### src/rtl/fetch_dec_queue.sv
`default_nettype none
// ============================================================================
// Module   : fetch_dec_queue
// Brief    : Multi-issue circular instruction queue between fetch and decode.
//            Define FDQ_STALL_CNT_EN to add the saturating fetch-stall counter.
// Revision : 1.0
// ============================================================================
module fetch_dec_queue #(
   parameter int ADDR        = 32,
   parameter int INST        = 32,
   parameter int FETCH_WIDTH = 2,
   parameter int DEC_WIDTH   = 2,
   parameter int DEPTH       = 8
) (
   input  logic                             clk,
   input  logic                             reset_,
   input  logic                             flush,
   input  logic [FETCH_WIDTH-1:0]           fe_valid,
   input  logic [FETCH_WIDTH*ADDR-1:0]      fe_pc,
   input  logic [FETCH_WIDTH*INST-1:0]      fe_inst,
   input  logic [FETCH_WIDTH-1:0]           fe_pred,
   output logic                             fe_ready,
   output logic [DEC_WIDTH-1:0]             dec_valid,
   output logic [DEC_WIDTH*ADDR-1:0]        dec_pc,
   output logic [DEC_WIDTH*INST-1:0]        dec_inst,
   output logic [DEC_WIDTH-1:0]             dec_pred,
   input  logic [$clog2(DEC_WIDTH+1)-1:0]   dec_pop,
`ifdef FDQ_STALL_CNT_EN
   output logic [31:0]                      stall_cnt,
`endif
   output logic [$clog2(DEPTH+1)-1:0]       count
);

   localparam int PTR_W = $clog2(DEPTH);
   localparam int CNT_W = $clog2(DEPTH+1);

   logic [ADDR-1:0]  pc_mem_q   [DEPTH];
   logic [INST-1:0]  inst_mem_q [DEPTH];
   logic [DEPTH-1:0] pred_mem_q;

   logic [PTR_W-1:0] head_q, head_d, tail_q, tail_d;
   logic [CNT_W-1:0] count_q, count_d;
   logic [CNT_W-1:0] push_n, pop_n;
   logic             push_en;

   always_comb begin
      // Only the registered count is used, so a same-cycle pop never frees space.
      fe_ready = (32'(DEPTH) - 32'(count_q)) >= 32'(FETCH_WIDTH);
      push_en  = fe_ready & ~flush;
      push_n   = '0;
      for (int i = 0; i < FETCH_WIDTH; i++) begin
         push_n = push_n + CNT_W'(fe_valid[i] & push_en);
      end
      if (32'(dec_pop) < 32'(count_q)) begin
         pop_n = CNT_W'(dec_pop);
      end else begin
         pop_n = count_q;
      end
      head_d  = head_q + PTR_W'(pop_n);
      tail_d  = tail_q + PTR_W'(push_n);
      count_d = count_q + push_n - pop_n;
      if (flush) begin
         head_d  = '0;
         tail_d  = '0;
         count_d = '0;
      end
   end

   always_ff @(posedge clk or posedge reset_) begin
      if (reset_) begin
         head_q  <= '0;
         tail_q  <= '0;
         count_q <= '0;
      end else begin
         head_q  <= head_d;
         tail_q  <= tail_d;
         count_q <= count_d;
      end
   end

   // Storage is deliberately left unreset; dec_valid masks stale entries.
   always_ff @(posedge clk) begin
      for (int i = 0; i < FETCH_WIDTH; i++) begin
         if (push_en && fe_valid[i]) begin
            pc_mem_q[tail_q + PTR_W'(i)]   <= fe_pc[i*ADDR +: ADDR];
            inst_mem_q[tail_q + PTR_W'(i)] <= fe_inst[i*INST +: INST];
            pred_mem_q[tail_q + PTR_W'(i)] <= fe_pred[i];
         end
      end
   end

   generate
      for (genvar j = 0; j < DEC_WIDTH; j++) begin : g_dec
         localparam logic [PTR_W-1:0] OFF = PTR_W'(j);
         assign dec_valid[j]               = 32'(j) < 32'(count_q);
         assign dec_pc[j*ADDR +: ADDR]     = pc_mem_q[head_q + OFF];
         assign dec_inst[j*INST +: INST]   = inst_mem_q[head_q + OFF];
         assign dec_pred[j]                = pred_mem_q[head_q + OFF];
      end
   endgenerate

   assign count = count_q;

`ifdef FDQ_STALL_CNT_EN
   logic [31:0] stall_cnt_q, stall_cnt_d;

   always_comb begin
      stall_cnt_d = stall_cnt_q;
      if ((|fe_valid) && !fe_ready && !flush && (stall_cnt_q != 32'hFFFF_FFFF)) begin
         stall_cnt_d = stall_cnt_q + 32'd1;
      end
   end

   always_ff @(posedge clk or posedge reset_) begin
      if (reset_) begin
         stall_cnt_q <= '0;
      end else begin
         stall_cnt_q <= stall_cnt_d;
      end
   end

   assign stall_cnt = stall_cnt_q;
`endif

   a_fe_valid_thermo: assert property (@(posedge clk) disable iff (reset_)
      ((fe_valid & (fe_valid + FETCH_WIDTH'(1))) == '0));

endmodule
`default_nettype wire

### config.mk
export PLATFORM = ihp-sg13g2
export DESIGN_NAME = fetch_dec_queue
export DESIGN_NICKNAME = d
export VERILOG_FILES = /design/src/rtl/fetch_dec_queue.sv
export SDC_FILE = /design/constraint.sdc
export NUM_CORES = 1
export LEC_CHECK = 0
export ABC_AREA = 1
export BUFFER_PORTS_ARGS = -buffer_cell sg13g2_buf_2
export CORE_UTILIZATION = 27
export DETAILED_ROUTE_END_ITERATION = 8
export MAX_ROUTING_LAYER = Metal4
export SLEW_MARGIN = 20
export SYNTH_ARGS = -nofsm -noshare
export SYNTH_HDL_FRONTEND = slang
export SYNTH_SLANG_ARGS = --single-unit
### constraint.sdc
create_clock -name clk -period 1.7 [get_ports clk]
set_input_delay 0 -clock clk [delete_from_list [all_inputs] [get_ports clk]]
set_output_delay 0 -clock clk [all_outputs]
set_load 0.01 [all_outputs]
-- Yosys cells after proc, flatten, opt, wreduce, memory -nomap -nowiden
Memory sizes are Yosys's and may differ from the RTL's.
Cells that the tools add are included.
- register bits after elaboration: 18
- latch bits: 0
- memory bits (writable): 512
- ROM bits: 0
- input bits: 137
- output and inout bits: 137
- word-level logic and storage cells: 52
- memories: 2
- $add $sub $neg: 8
- $mul: 0
- divide/modulo/power cells: 0
- magnitude comparators: 10
- equality and inequality tests: 0
- shifts and indexed selects: 0
- multiplexer cells: 20
- bitwise logic cells: 4
- reductions and logical operators: 4
- memories (memory ; depth ; width ; read ports ; clocked after Yosys merged registers in ; wr ports ; line ; text):
    inst_mem_q ; 8 ; 32 ; 2 ; 0 ; 2 ; 38 ; logic [INST-1:0] inst_mem_q [DEPTH];
    pc_mem_q ; 8 ; 32 ; 2 ; 0 ; 2 ; 37 ; logic [ADDR-1:0] pc_mem_q [DEPTH];
- operator list (kind ; number):
    32-bit by 2-bit greater-or-equal comparator with 1-bit output, second input constant ; 1
    8-bit bitwise mux ; 2
    3-bit by 4-bit < comparator with 1-bit output, second input constant ; 4
    8-bit two-way mux ; 2
    1-bit by 4-bit < comparator with 1-bit output, first input constant ; 2
    1-bit two-way mux ; 8
    4-bit two-way mux ; 2
    3-bit by 1-bit adder with 3-bit output, second input constant ; 2
    1-bit binary-select mux with 3-bit select ; 2
    1-bit demux with 3-bit select ; 2
    3-bit by 1-bit greater-or-equal comparator with 1-bit output, second input constant ; 2
    3-bit two-way mux ; 2
    4-bit by 4-bit subtractor with 5-bit output, first input constant ; 1
    4-bit by 2-bit adder with 4-bit output ; 1
    1-bit logical AND ; 4
    2-bit by 4-bit < comparator with 1-bit output ; 1
    4-bit subtractor ; 1
    3-bit by 2-bit adder with 3-bit output ; 1
    3-bit adder ; 1
    1-bit bitwise AND ; 3
    1-bit by 1-bit adder with 2-bit output ; 1
    1-bit NOT ; 1

-- Logic depth before layout (Yosys ltp)
Gate-level depths: netlist (run 1).
- depth after elaboration: 8
- mapped depth: 17
- mapped depth without buffers: 16

-- Worst setup path before layout (run 1)
OpenSTA, ideal clock, no wires.
- kind: register -> register
- from: register count_q[2] (netlist: count[2])
- to: register count_q[3] (netlist: count[3])
- setup time: 118 ps
- arrival: 1292 ps
- required time: 1582 ps
- path slack: 290 ps
- cell stages (with the launch flop): 17
- cell sequence: dfrbpq_1 -> buf_16 -> nor2_2 -> nand2_2 -> nand2_2 -> nand2_2 -> nand4_1 -> buf_4 -> nand2_2 -> nand2_2 -> nand2_2 -> nand2_2 -> o21ai_1 -> nand2b_2 -> nand2_2 -> nand2_2 -> nor2b_2
- cells in the longest elaborated chain, start to end: 8
- ends and longest elaborated chain (element ; line ; text):
    start, declared ; 42 ; logic [CNT_W-1:0] count_q, count_d;
    start signal, assigned ; 77 ; count_q <= count_d;
    4-bit by 4-bit subtractor with 5-bit output * ; 48 ; fe_ready = (32'(DEPTH) - 32'(count_q)) >= 32'(FETCH_WIDTH);
    32-bit by 2-bit greater-or-equal comparator with 1-bit output * ; 48 ;
    via fe_ready ; 22 ; output logic fe_ready,
    1-bit bitwise AND * ; 49 ; push_en = fe_ready & ~flush;
    1-bit bitwise AND ; 52 ; push_n = push_n + CNT_W'(fe_valid[i] & push_en);
    1-bit by 1-bit adder with 2-bit output * ; 52 ;
    4-bit by 2-bit adder with 4-bit output * ; 61 ; count_d = count_q + push_n - pop_n;
    4-bit subtractor * ; 61 ;
    4-bit two-way mux * ; 62 ; if (flush) begin
    via count_d[3] ; 42 ;
Mark *: on every way through the listed nets, which the timed path passes. The rest lies on a longest branch.

-- Worst setup path in the final report (run 1)
- from: register head_q[0]
- to: output dec_inst[7]
- cells in the longest elaborated chain, start to end: 1
- ends and longest elaborated chain (element ; line ; text):
    start, declared ; 41 ; logic [PTR_W-1:0] head_q, head_d, tail_q, tail_d;
    start signal, assigned ; 71 ; head_q <= '0;
    start signal, assigned ; 75 ; head_q <= head_d;
    memory 8 x 32 bit ; -- ;
    end, declared ; 25 ; output logic [DEC_WIDTH*INST-1:0] dec_inst,
No other way between the ends.

==> out/metrics.yaml, run 1 <==
avgSynthCellArea_um2: 15.04
seq_area_frac_synth_pct: 48.29
drive_gt1_share_pct: 18.26
fp.dieH_um: 481.3
ios: 274
layoutNonFillerInstCount: 4754
fin_crit_sh_pct: 94.28
drc: 0
port_buffers: 273
grt_pass1_vias: 31762
synth-seq-cells: 530
p_int_w: 0.04103
outcome: "finished with violations"
critical_path_class: "reg2out"
p_comb_share_pct: 35.5
fin_crit_ns: 1.603
fp.dieW_um: 481.3
num_vias: 32555
worst_clock_skew_ns: 0.01698
rsz0062_at_grt: "true"
final-setup-viol-count: 0
min_to: "head_q[0]"
finalHoldViolations: 0
crit_path_max_fanout: 7
cts-root-buf: "buf_16"
viasPerCell: 6.848
slew_viol_final: 0
setup_ws_ns: 0.09726
fmax_ghz: 0.6239
num_rows: 117
antenna_cells: 0
clock-sinks: 530
power-per-cell-area_nw_per_um2: 848.1
irDropWorstVdd_mv: 17.50
crit_arrival_ns: 1.60
reg2reg_slack_ns: 0.13
cap_violations: 0
layout_commonest_cell: "a22oi_1"
min-delay-start: "dec_pop[0]"
p_switching_w: 0.01908
ant_nets: 0
avgRoutedWirePerCell_um: 39.74
clk_path_buf_depth: 3
grtUsageTotal_pct: 13.98
cts_buffers: 84
regArea_um2: 25970
syn-cell-area_um2: 53790
fin_util_pct: 35.95
cp-start-kind: "flip-flop"
yosysWarningCount: 1
worstPathRequired_ns: 1.70
pwr-share-seq_pct: 43.4
multi_input_area_um2: 21790
dp.cells: 4504
drv_fanout: 1
end_kind: "primary output"
clk_pin_slew_worst_paths_ns: 0.02
design_area_um2: 70890
synth.distinct_cells: 32
pre_cts_slack_ns: -0.05239
dr.first_iter.drc_count: 2812
drt_first_pass_iters: 5
wl_mm: 188.9
syn_inst: 3577
htreeDepth: 4
r2r-start: "count[2]"
grt_overflow: 0
grt_pass1_wl_mm: 265.1
hold_path.class: "in2reg"
area_delta_synth_final_pct: 31.79
clkLatencyLatePin_ns: 0.35
tapCellCount: 0
rr_endpoint: "inst_mem_q[3][27]"
swShare_pct: 31.74
core-area_um2: 197200
worst_pin_slew_ns: 0.3070
nNetsFinal: 4879
pwr-share-clk_pct: 21.1
r2r_cells: 14
cts_tree: "built"
fillCellCount: 12631
final_cell_mix: "726 x a22oi_1, 614 x o21ai_1, 525 x dfrbpq_1"
hold_depth: 7
antenna_found_initial: 0
dp_hpwl_mm: 144.6
violations: "max-fanout violations"
placed_area_um2: 62370
p_leak_nw: 8370
start_util_pct: 27.27
synth_flop_cell: "dfrbpq_1"
slew_headroom_pct: 87.76
grt_max_degree: 17
die_area_um2: 231700
place.gp.congestion: 0.6401
==> per-layer routing <==
| layer | global-route usage [%] | wire [um] | vias to the layer above |
|---|---|---|---|
| Metal5 | - | 0 | - |
| Metal4 | 0.8206 | 15060 | 0 |
| Metal1 | - | - | 15197 |
| Metal3 | 17.03 | 86810 | 1911 |
| Metal2 | 23.37 | 87040 | 15447 |
==> how the worst max path moves through the flow <==
stage | from | end | slack, ns | cells after the start
finish | head_q[0] | dec_inst[7] | 0.1 | 10
floorplan | count[2] | count[3] | 0.29 | 16
global route | head_q[1] | dec_pc[55] | -0.06 | 10
CTS | head_q[1] | dec_pc[28] | -0.03 | 10
detailed placement | count[2] | pc_mem_q[3][11] | -0.05 | 13
global placement | count[2] | inst_mem_q[6][19] | 0.01 | 12
==> sequential cells by signal, summed over array words and instances, names as in the netlist <==
signal,cells
pc_mem_q,256
count,4
head_q,3
pred_mem_q,8
tail_q,3
inst_mem_q,256
==> per-stage QoR <==
stage / TNS, ns / hold slack [ns] / power (W)
3_3_place_gp: 0 / 0.1777 / 0.04482
4_1_cts: -0.2023 / 0.06133 / 0.05866
2_1_floorplan: 0 / 0.1343 / 0.03556
3_5_place_dp: -0.5161 / 0.1782 / 0.04527
5_1_grt: -1.022 / 0.07785 / 0.06277
6_report: 0 / 0.1365 / 0.06012
==> power by group through the flow <==
stage / combinational [W] / clock, W / sequential (W)
after CTS: 0.0200 / 0.0126 / 0.0260
after global routing: 0.0232 / 0.0131 / 0.0264
after global placement: 0.0188 / 0 / 0.0260
final: 0.0213 / 0.0127 / 0.0261
after floorplan: 0.0106 / 0 / 0.0249
after detailed placement: 0.0192 / 0 / 0.0261
==> layout make-up <==
type	count	share of cell area [%]
Sequential cell	530	36.64
Multi-Input combinational cell	2142	30.74
Timing Repair Buffer	1017	17.51
Clock buffer	98	6.271
Tie cell	520	5.324
Inverter	447	3.519
==> repair_timing <==
item                                    4_1_cts  5_1_grt
resized for setup                           139      194
pin swaps                                    15       50
hold buffers                                133        0
setup buffers                                 6       14
endpoints found under the hold margin       530        0
gates cloned                                  0        0
endpoints found under the setup margin      199      454
==> synth_stat cells, types with 31 or more instances <==
| library cell | instances | area share, % |
|---|---|---|
| inv_1 | 436 | 4.4 |
| a22oi_1 | 726 | 15 |
| a21oi_1 | 170 | 2.9 |
| nand2_1 | 108 | 1.5 |
| buf_2 | 102 | 1.7 |
| dfrbpq_1 | 530 | 48 |
| o21ai_1 | 614 | 10 |
| and3_1 | 39 | 0.92 |
| nand3_1 | 31 | 0.52 |
| buf_1 | 314 | 4.2 |
| a221oi_1 | 168 | 4.5 |
| buf_4 | 39 | 1.1 |
| nor2_1 | 160 | 2.2 |
==> critical path, stage by stage, from the launching register on <==
cell and delay [ns]:
dfrbpq_2 0.22, inv_2 0.05, nor2_2 0.10, buf_8 0.11
inv_4 0.04, buf_16 0.08, buf_4 0.10, nor2_1 0.09
a221oi_1 0.06, a22oi_1 0.25, buf_2 0.16
==> kinds of logic after synthesis <==
family | synth area share (%)
compound gates | 32.96
buf+inv | 11.72
flops | 48.29
simple gates | 6.932
xor+xnor | 0.08100
other cells | 0.01350
No activity file was read; power rests on OpenSTA's default activity.
==> run 2, diff against run 1 <==
--- a/config.mk
+++ b/config.mk
@@ -10,6 +10,7 @@
 export CORE_UTILIZATION = 27
 export DETAILED_ROUTE_END_ITERATION = 8
 export MAX_ROUTING_LAYER = Metal4
+export REMOVE_ABC_BUFFERS = 1
 export SLEW_MARGIN = 20
 export SYNTH_ARGS = -nofsm -noshare
 export SYNTH_HDL_FRONTEND = slang
==> run 2 against run 1 <==
Net effect: the run still ends with max-fanout violations unresolved; cell area grew 5.8%; highest routed layer unchanged; clock skew shrank 0.00075 ns; largest power group unchanged; count of clock-buffer cells in the layout is the same; sequential cell count is the same; combinational power grew 15%; wire length shrank 1.1%; via count grew 1.7%.
==> out/metrics.yaml, run 2 (synthesized netlist as in run 1, its figures left out) <==
antenna_found_initial: 1  # +1
crit_arrival_ns: 1.85  # +0.25 ns
outcome: "finished with violations"
cp-start-kind: "flip-flop"
clk_pin_slew_worst_paths_ns: 0.03  # about the same
regArea_um2: 25970  # unchanged
start_util_pct: 27.27  # unchanged
cts-root-buf: "buf_16"
startpoint: "count[3]"
worst_clock_skew_ns: 0.01622  # -0.0007510 ns
reg2reg_slack_ns: 0.07  # -0.06 ns
power-per-cell-area_nw_per_um2: 843.4  # -0.55%
hold_path.class: "in2reg"
fillCellCount: 12347  # -2.2%
clk_path_buf_depth: 3  # unchanged
htreeDepth: 4  # unchanged
ant_nets: 0  # unchanged
num_vias: 33106  # +1.7%
drv_fanout: 1  # unchanged
nNetsFinal: 4970  # +1.9%
drive_gt1_share_pct: 20.27  # +2.0 points
grt_max_degree: 17  # unchanged
viasPerCell: 6.833  # -0.22%
tapCellCount: 0  # unchanged
final-setup-viol-count: 0  # unchanged
finalHoldViolations: 0  # unchanged
avgRoutedWirePerCell_um: 38.56  # -3.0%
worst_pin_slew_ns: 0.3070  # +0.000005245 ns
antenna_cells: 0  # unchanged
fin_crit_sh_pct: 95.75  # +1.5 points
irDropWorstVdd_mv: 42.06  # +140%
crit_path_max_fanout: 8  # +1
core-area_um2: 197200  # unchanged
cts_buffers: 84  # unchanged
setup_ws_ns: 0.07230  # -0.02496 ns
hold_depth: 7  # unchanged
fin_crit_ns: 1.628  # +0.02496 ns
end_kind: "flip-flop"
dp_hpwl_mm: 141.4  # -2.2%
multi_input_area_um2: 21960  # +0.79%
violations: "max-fanout violations"
layout_commonest_cell: "a22oi_1"
rr_endpoint: "inst_mem_q[2][18]"
worstPathRequired_ns: 1.92  # +0.22 ns
drc: 0  # unchanged
final_cell_mix: "726 x a22oi_1, 614 x o21ai_1, 525 x dfrbpq_1"
place.gp.congestion: 0.6405  # about the same
die_area_um2: 231700  # unchanged
critical_path_class: "reg2reg"
rsz0062_at_grt: "true"
slew_headroom_pct: 87.76  # about the same
num_rows: 117  # unchanged
cap_violations: 0  # unchanged
grt_pass1_wl_mm: 261.4  # -1.4%
clock-sinks: 530  # unchanged
area_delta_synth_final_pct: 39.38
fmax_ghz: 0.6144  # -1.5%
fp.dieH_um: 481.3  # unchanged
r2r-start: "count[3]"
pre_cts_slack_ns: -0.2583  # -0.2059 ns
fp.dieW_um: 481.3  # unchanged
grt_pass1_vias: 31844  # +0.26%
wl_mm: 186.8  # -1.1%
dr.first_iter.drc_count: 2954  # +5.0%
slew_viol_final: 0  # unchanged
drt_first_pass_iters: 5  # unchanged
critical_path.endpoint: "inst_mem_q[2][18]"
p_leak_nw: 8232  # -1.7%
port_buffers: 273  # unchanged
ios: 274  # unchanged
clkLatencyLatePin_ns: 0.35  # about the same
whs_ns: 0.1452  # +0.008709 ns
grtUsageTotal_pct: 13.70  # -0.28 points
fin_util_pct: 38.02  # +2.1 points
cts_tree: "built"
r2r_cells: 14  # unchanged
reg_top3: "inst_mem_q: 256 flops, pc_mem_q: 256 flops, pred_mem_q: 8 flops"
grt_overflow: 0  # unchanged
-- run 2: changes by cell type in the layout (fill, tap and decap cells not counted), sizes merged --
cell | previous run | this run
dlygate4sd3 | 133 | 134
buf | 982 | 1072
-- run 2: worst min path at each step --
stage          startpoint         to  slack (ns)
2_1_floorplan       flush   count[1]        0.06
3_3_place_gp        flush  head_q[0]        0.20
3_5_place_dp        flush   count[1]        0.20
4_1_cts        dec_pop[0]  head_q[1]       0.004
5_1_grt        dec_pop[0]   count[0]        0.09
6_report       dec_pop[0]  head_q[1]        0.15
-- run 2: what timing repair did --
action | CTS | global route
setup buffers | 15 | 84
cloned | 0 | 0
resized for setup | 205 | 420
pin swaps | 30 | 151
hold endpoints to repair | 526 | 0
setup endpoints to repair | 227 | 536
hold buffers | 134 | 0
-- run 2: final cells by class --
cell class,count,share of cell area [%]
flip-flops and latches,530,34.64
clock buffers,98,5.929
repair buffers,1108,21.68
inverters,447,3.417
tie cells,520,5.034
multi-input cells,2142,29.29
-- run 2: per-stage QoR --
step / total power (W) / area (um^2) / instances / TNS [ns]
2_1_floorplan: 0.03397 / 53720 / 3639 / -1128.04
3_3_place_gp: 0.04504 / 62710 / 4515 / -6.878
3_5_place_dp: 0.04547 / 62740 / 4519 / -8.519
4_1_cts: 0.05943 / 70640 / 4764 / -0.3881
6_report: 0.06323 / 74970 / 4845 / 0
5_1_grt: 0.06610 / 74970 / 4845 / -6.308
-- run 2: report_power, final --
group / internal [W] / switching (W)
clock network: 0.00836 / 0.00423
logic: 0.0120 / 0.0125
registers: 0.0234 / 0.00280
total: 0.0437 / 0.0196
-- run 2: critical path, cell delays in order (launching register included) --
cell and delay (ns):
dfrbpq_2 0.19, inv_2 0.04, nand3_1 0.06, nand2_2 0.06
nand2_2 0.06, nand2_2 0.10, nor2_2 0.07, inv_2 0.10
nor2_1 0.22, or2_1 0.17, buf_16 0.10, buf_1 0.08
buf_8 0.08, buf_2 0.09, o21ai_1 0.06
-- run 2: routing by layer --
metal   global-route usage, %  up-vias  wire length [um]
Metal1                      -    15386                 -
Metal2                  23.54    15750             87650
Metal3                  16.56     1970             84820
Metal4                 0.3175        0             14320
Metal5                      -        -                 0
==> run 3, diff against run 2 <==
--- a/config.mk
+++ b/config.mk
@@ -7,10 +7,9 @@
 export LEC_CHECK = 0
 export ABC_AREA = 1
 export BUFFER_PORTS_ARGS = -buffer_cell sg13g2_buf_2
-export CORE_UTILIZATION = 27
+export CORE_UTILIZATION = 26
 export DETAILED_ROUTE_END_ITERATION = 8
 export MAX_ROUTING_LAYER = Metal4
-export REMOVE_ABC_BUFFERS = 1
 export SLEW_MARGIN = 20
 export SYNTH_ARGS = -nofsm -noshare
 export SYNTH_HDL_FRONTEND = slang
==> run 3 against run 2 <==
Net effect: the run still ends with max-fanout violations unresolved; combinational power decreased by 7%; count of clock-buffer cells in the layout unchanged; hold slack improved by 0.053 ns; utilization decreased by 2.6 points; wire length increased by 1.1%; register-to-register slack improved by 0.03 ns; global-route usage decreased by 0.29 points; sequential power about the same; cell count decreased by 1.0%; non-clock buffer count decreased by 51; critical path type is now reg2out; largest power group unchanged.
==> out/metrics.yaml, run 3 (synthesized netlist as in run 1, its figures left out) <==
outcome: "finished with violations"
violations: "max-fanout violations"
min-delay-start: "flush"
worst_clock_skew_ns: 0.009084  # -0.007140 ns
cap_violations: 0  # unchanged
reg_top3: "inst_mem_q: 256 flops, pc_mem_q: 256 flops, pred_mem_q: 8 flops"
place.gp.congestion: 0.6520  # +1.8%
drt_first_pass_iters: 5  # unchanged
cp-start-kind: "flip-flop"
clk_pin_slew_worst_paths_ns: 0.03  # about the same
crit_path_max_fanout: 8  # unchanged
hold_depth: 3  # -4
finalHoldViolations: 0  # unchanged
die_area_um2: 239900  # +3.6%
whs_ns: 0.1981  # +0.05286 ns
multi_input_area_um2: 21790  # -0.78%
clock-sinks: 530  # unchanged
worstPathRequired_ns: 1.70  # -0.22 ns
dr.first_iter.drc_count: 2393  # -19%
cts_tree: "built"
fp.dieH_um: 489.8  # +1.8%
fp.dieW_um: 489.8  # +1.8%
final-setup-viol-count: 0  # unchanged
num_rows: 119  # +1.7%
crit_arrival_ns: 1.64  # -0.21 ns
layout_commonest_cell: "a22oi_1"
ios: 274  # unchanged
grtUsageTotal_pct: 13.40  # -0.29 points
power-per-cell-area_nw_per_um2: 851.0  # +0.90%
fin_util_pct: 35.41  # -2.6 points
rsz0062_at_grt: "true"
final_cell_mix: "726 x a22oi_1, 614 x o21ai_1, 527 x dfrbpq_1"
dp_hpwl_mm: 147.0  # +4.0%
fin_crit_ns: 1.636  # +0.007927 ns
antenna_found_initial: 0  # -1
htreeDepth: 4  # unchanged
grt_max_degree: 17  # unchanged
fmax_ghz: 0.6114  # -0.48%
area_delta_synth_final_pct: 34.61
grt_pass1_vias: 31716  # -0.40%
fin_total_pwr_w: 0.06161  # -2.6%
num_vias: 32276  # -2.5%
clkLatencyLatePin_ns: 0.34  # about the same
clk_path_buf_depth: 3  # unchanged
grt_pass1_wl_mm: 265.2  # +1.4%
grt_overflow: 0  # unchanged
nNetsFinal: 4919  # -1.0%
drv_fanout: 1  # unchanged
slew_viol_final: 0  # unchanged
fillCellCount: 13148  # +6.5%
critical_path_class: "reg2out"
cts_buffers: 84  # unchanged
drc: 0  # unchanged
viasPerCell: 6.731  # -1.5%
avgRoutedWirePerCell_um: 39.37  # +2.1%
p_leak_nw: 8763  # +6.4%
tapCellCount: 0  # unchanged
end_kind: "primary output"
ant_nets: 0  # unchanged
min_to: "head_q[2]"
wl_mm: 188.8  # +1.1%
rr_endpoint: "inst_mem_q[4][24]"
irDropWorstVdd_mv: 17.78  # -58%
drive_gt1_share_pct: 18.73  # -1.5 points
fin_crit_sh_pct: 96.21  # +0.47 points
worst_pin_slew_ns: 0.3418  # +0.03481 ns
r2r-start: "count[3]"
regArea_um2: 25970  # about the same
port_buffers: 273  # unchanged
reg2reg_slack_ns: 0.10  # +0.03 ns
r2r_cells: 13  # -1
hold_path.class: "in2reg"
start_util_pct: 26.31  # -0.97 points
cts-root-buf: "buf_16"
core-area_um2: 204500  # +3.7%
slew_headroom_pct: 86.37  # -1.4 points
run 3: cell types whose count changed in the layout (fill, tap and decap cells not counted), sizes merged:
cell / change
antennanp: +1
dlygate4sd3: +1
buf: -52
run 3: repair_timing:
item / CTS / global route
resized for setup: 174 / 244
setup buffers: 3 / 33
endpoints found under the hold margin: 529 / 0
hold buffers: 135 / 0
endpoints found under the setup margin: 129 / 342
pin swaps: 20 / 86
run 3: cell type report:
type,count,area share (%)
tie cells,520,5.212
multi-input cells,2142,30.09
clock buffers,98,6.139
flip-flops and latches,530,35.87
inverters,447,3.448
diodes,1,0.007518
repair buffers,1057,19.23
run 3: power by group:
| part | total [W] | switching [W] | internal, W |
|---|---|---|---|
| registers | 0.0262 | 0.00288 | 0.0234 |
| logic | 0.0228 | 0.0123 | 0.0105 |
| clock network | 0.0126 | 0.00423 | 0.00836 |
run 3: stage by stage:
stage               worst slack (ns)  std cells  setup TNS [ns]  instance area, um^2
floorplan                     0.2897       4096               0                57560
global placement            -0.01391       4528        -0.01391                62950
detailed placement          -0.02572       4529        -0.08497                62960
CTS                         -0.04108       4764         -0.4132                70310
global route                 -0.1042       4794          -2.071                72400
finish                       0.06437       4795               0                72410
run 3: how the worst max path moves through the flow:
stage                         start         endpoint  slack, ns
after global placement    head_q[2]       dec_pc[58]      -0.01
final                     head_q[1]     dec_inst[51]       0.06
after detailed placement   count[3]  pc_mem_q[7][29]      -0.03
after floorplan            count[2]         count[3]       0.29
after CTS                 head_q[0]      dec_inst[2]      -0.04
after global routing      head_q[0]     dec_inst[51]      -0.10
run 3: layer usage:
layer,track usage (%),vias to the layer above,wire length (um)
Metal1,-,15272,-
Metal2,22.57,15234,89230
Metal3,16.14,1770,86090
Metal4,0.8196,0,13470
Metal5,-,-,0
run 3: worst max-delay path, cell delays in order (launching register included):
cell and delay [ns]:
dfrbpq_2 0.20, nand2_2 0.05, buf_4 0.18, buf_8 0.13
buf_1 0.14, nor2_1 0.06, or2_1 0.11, a221oi_1 0.17
a21oi_2 0.13, buf_2 0.11
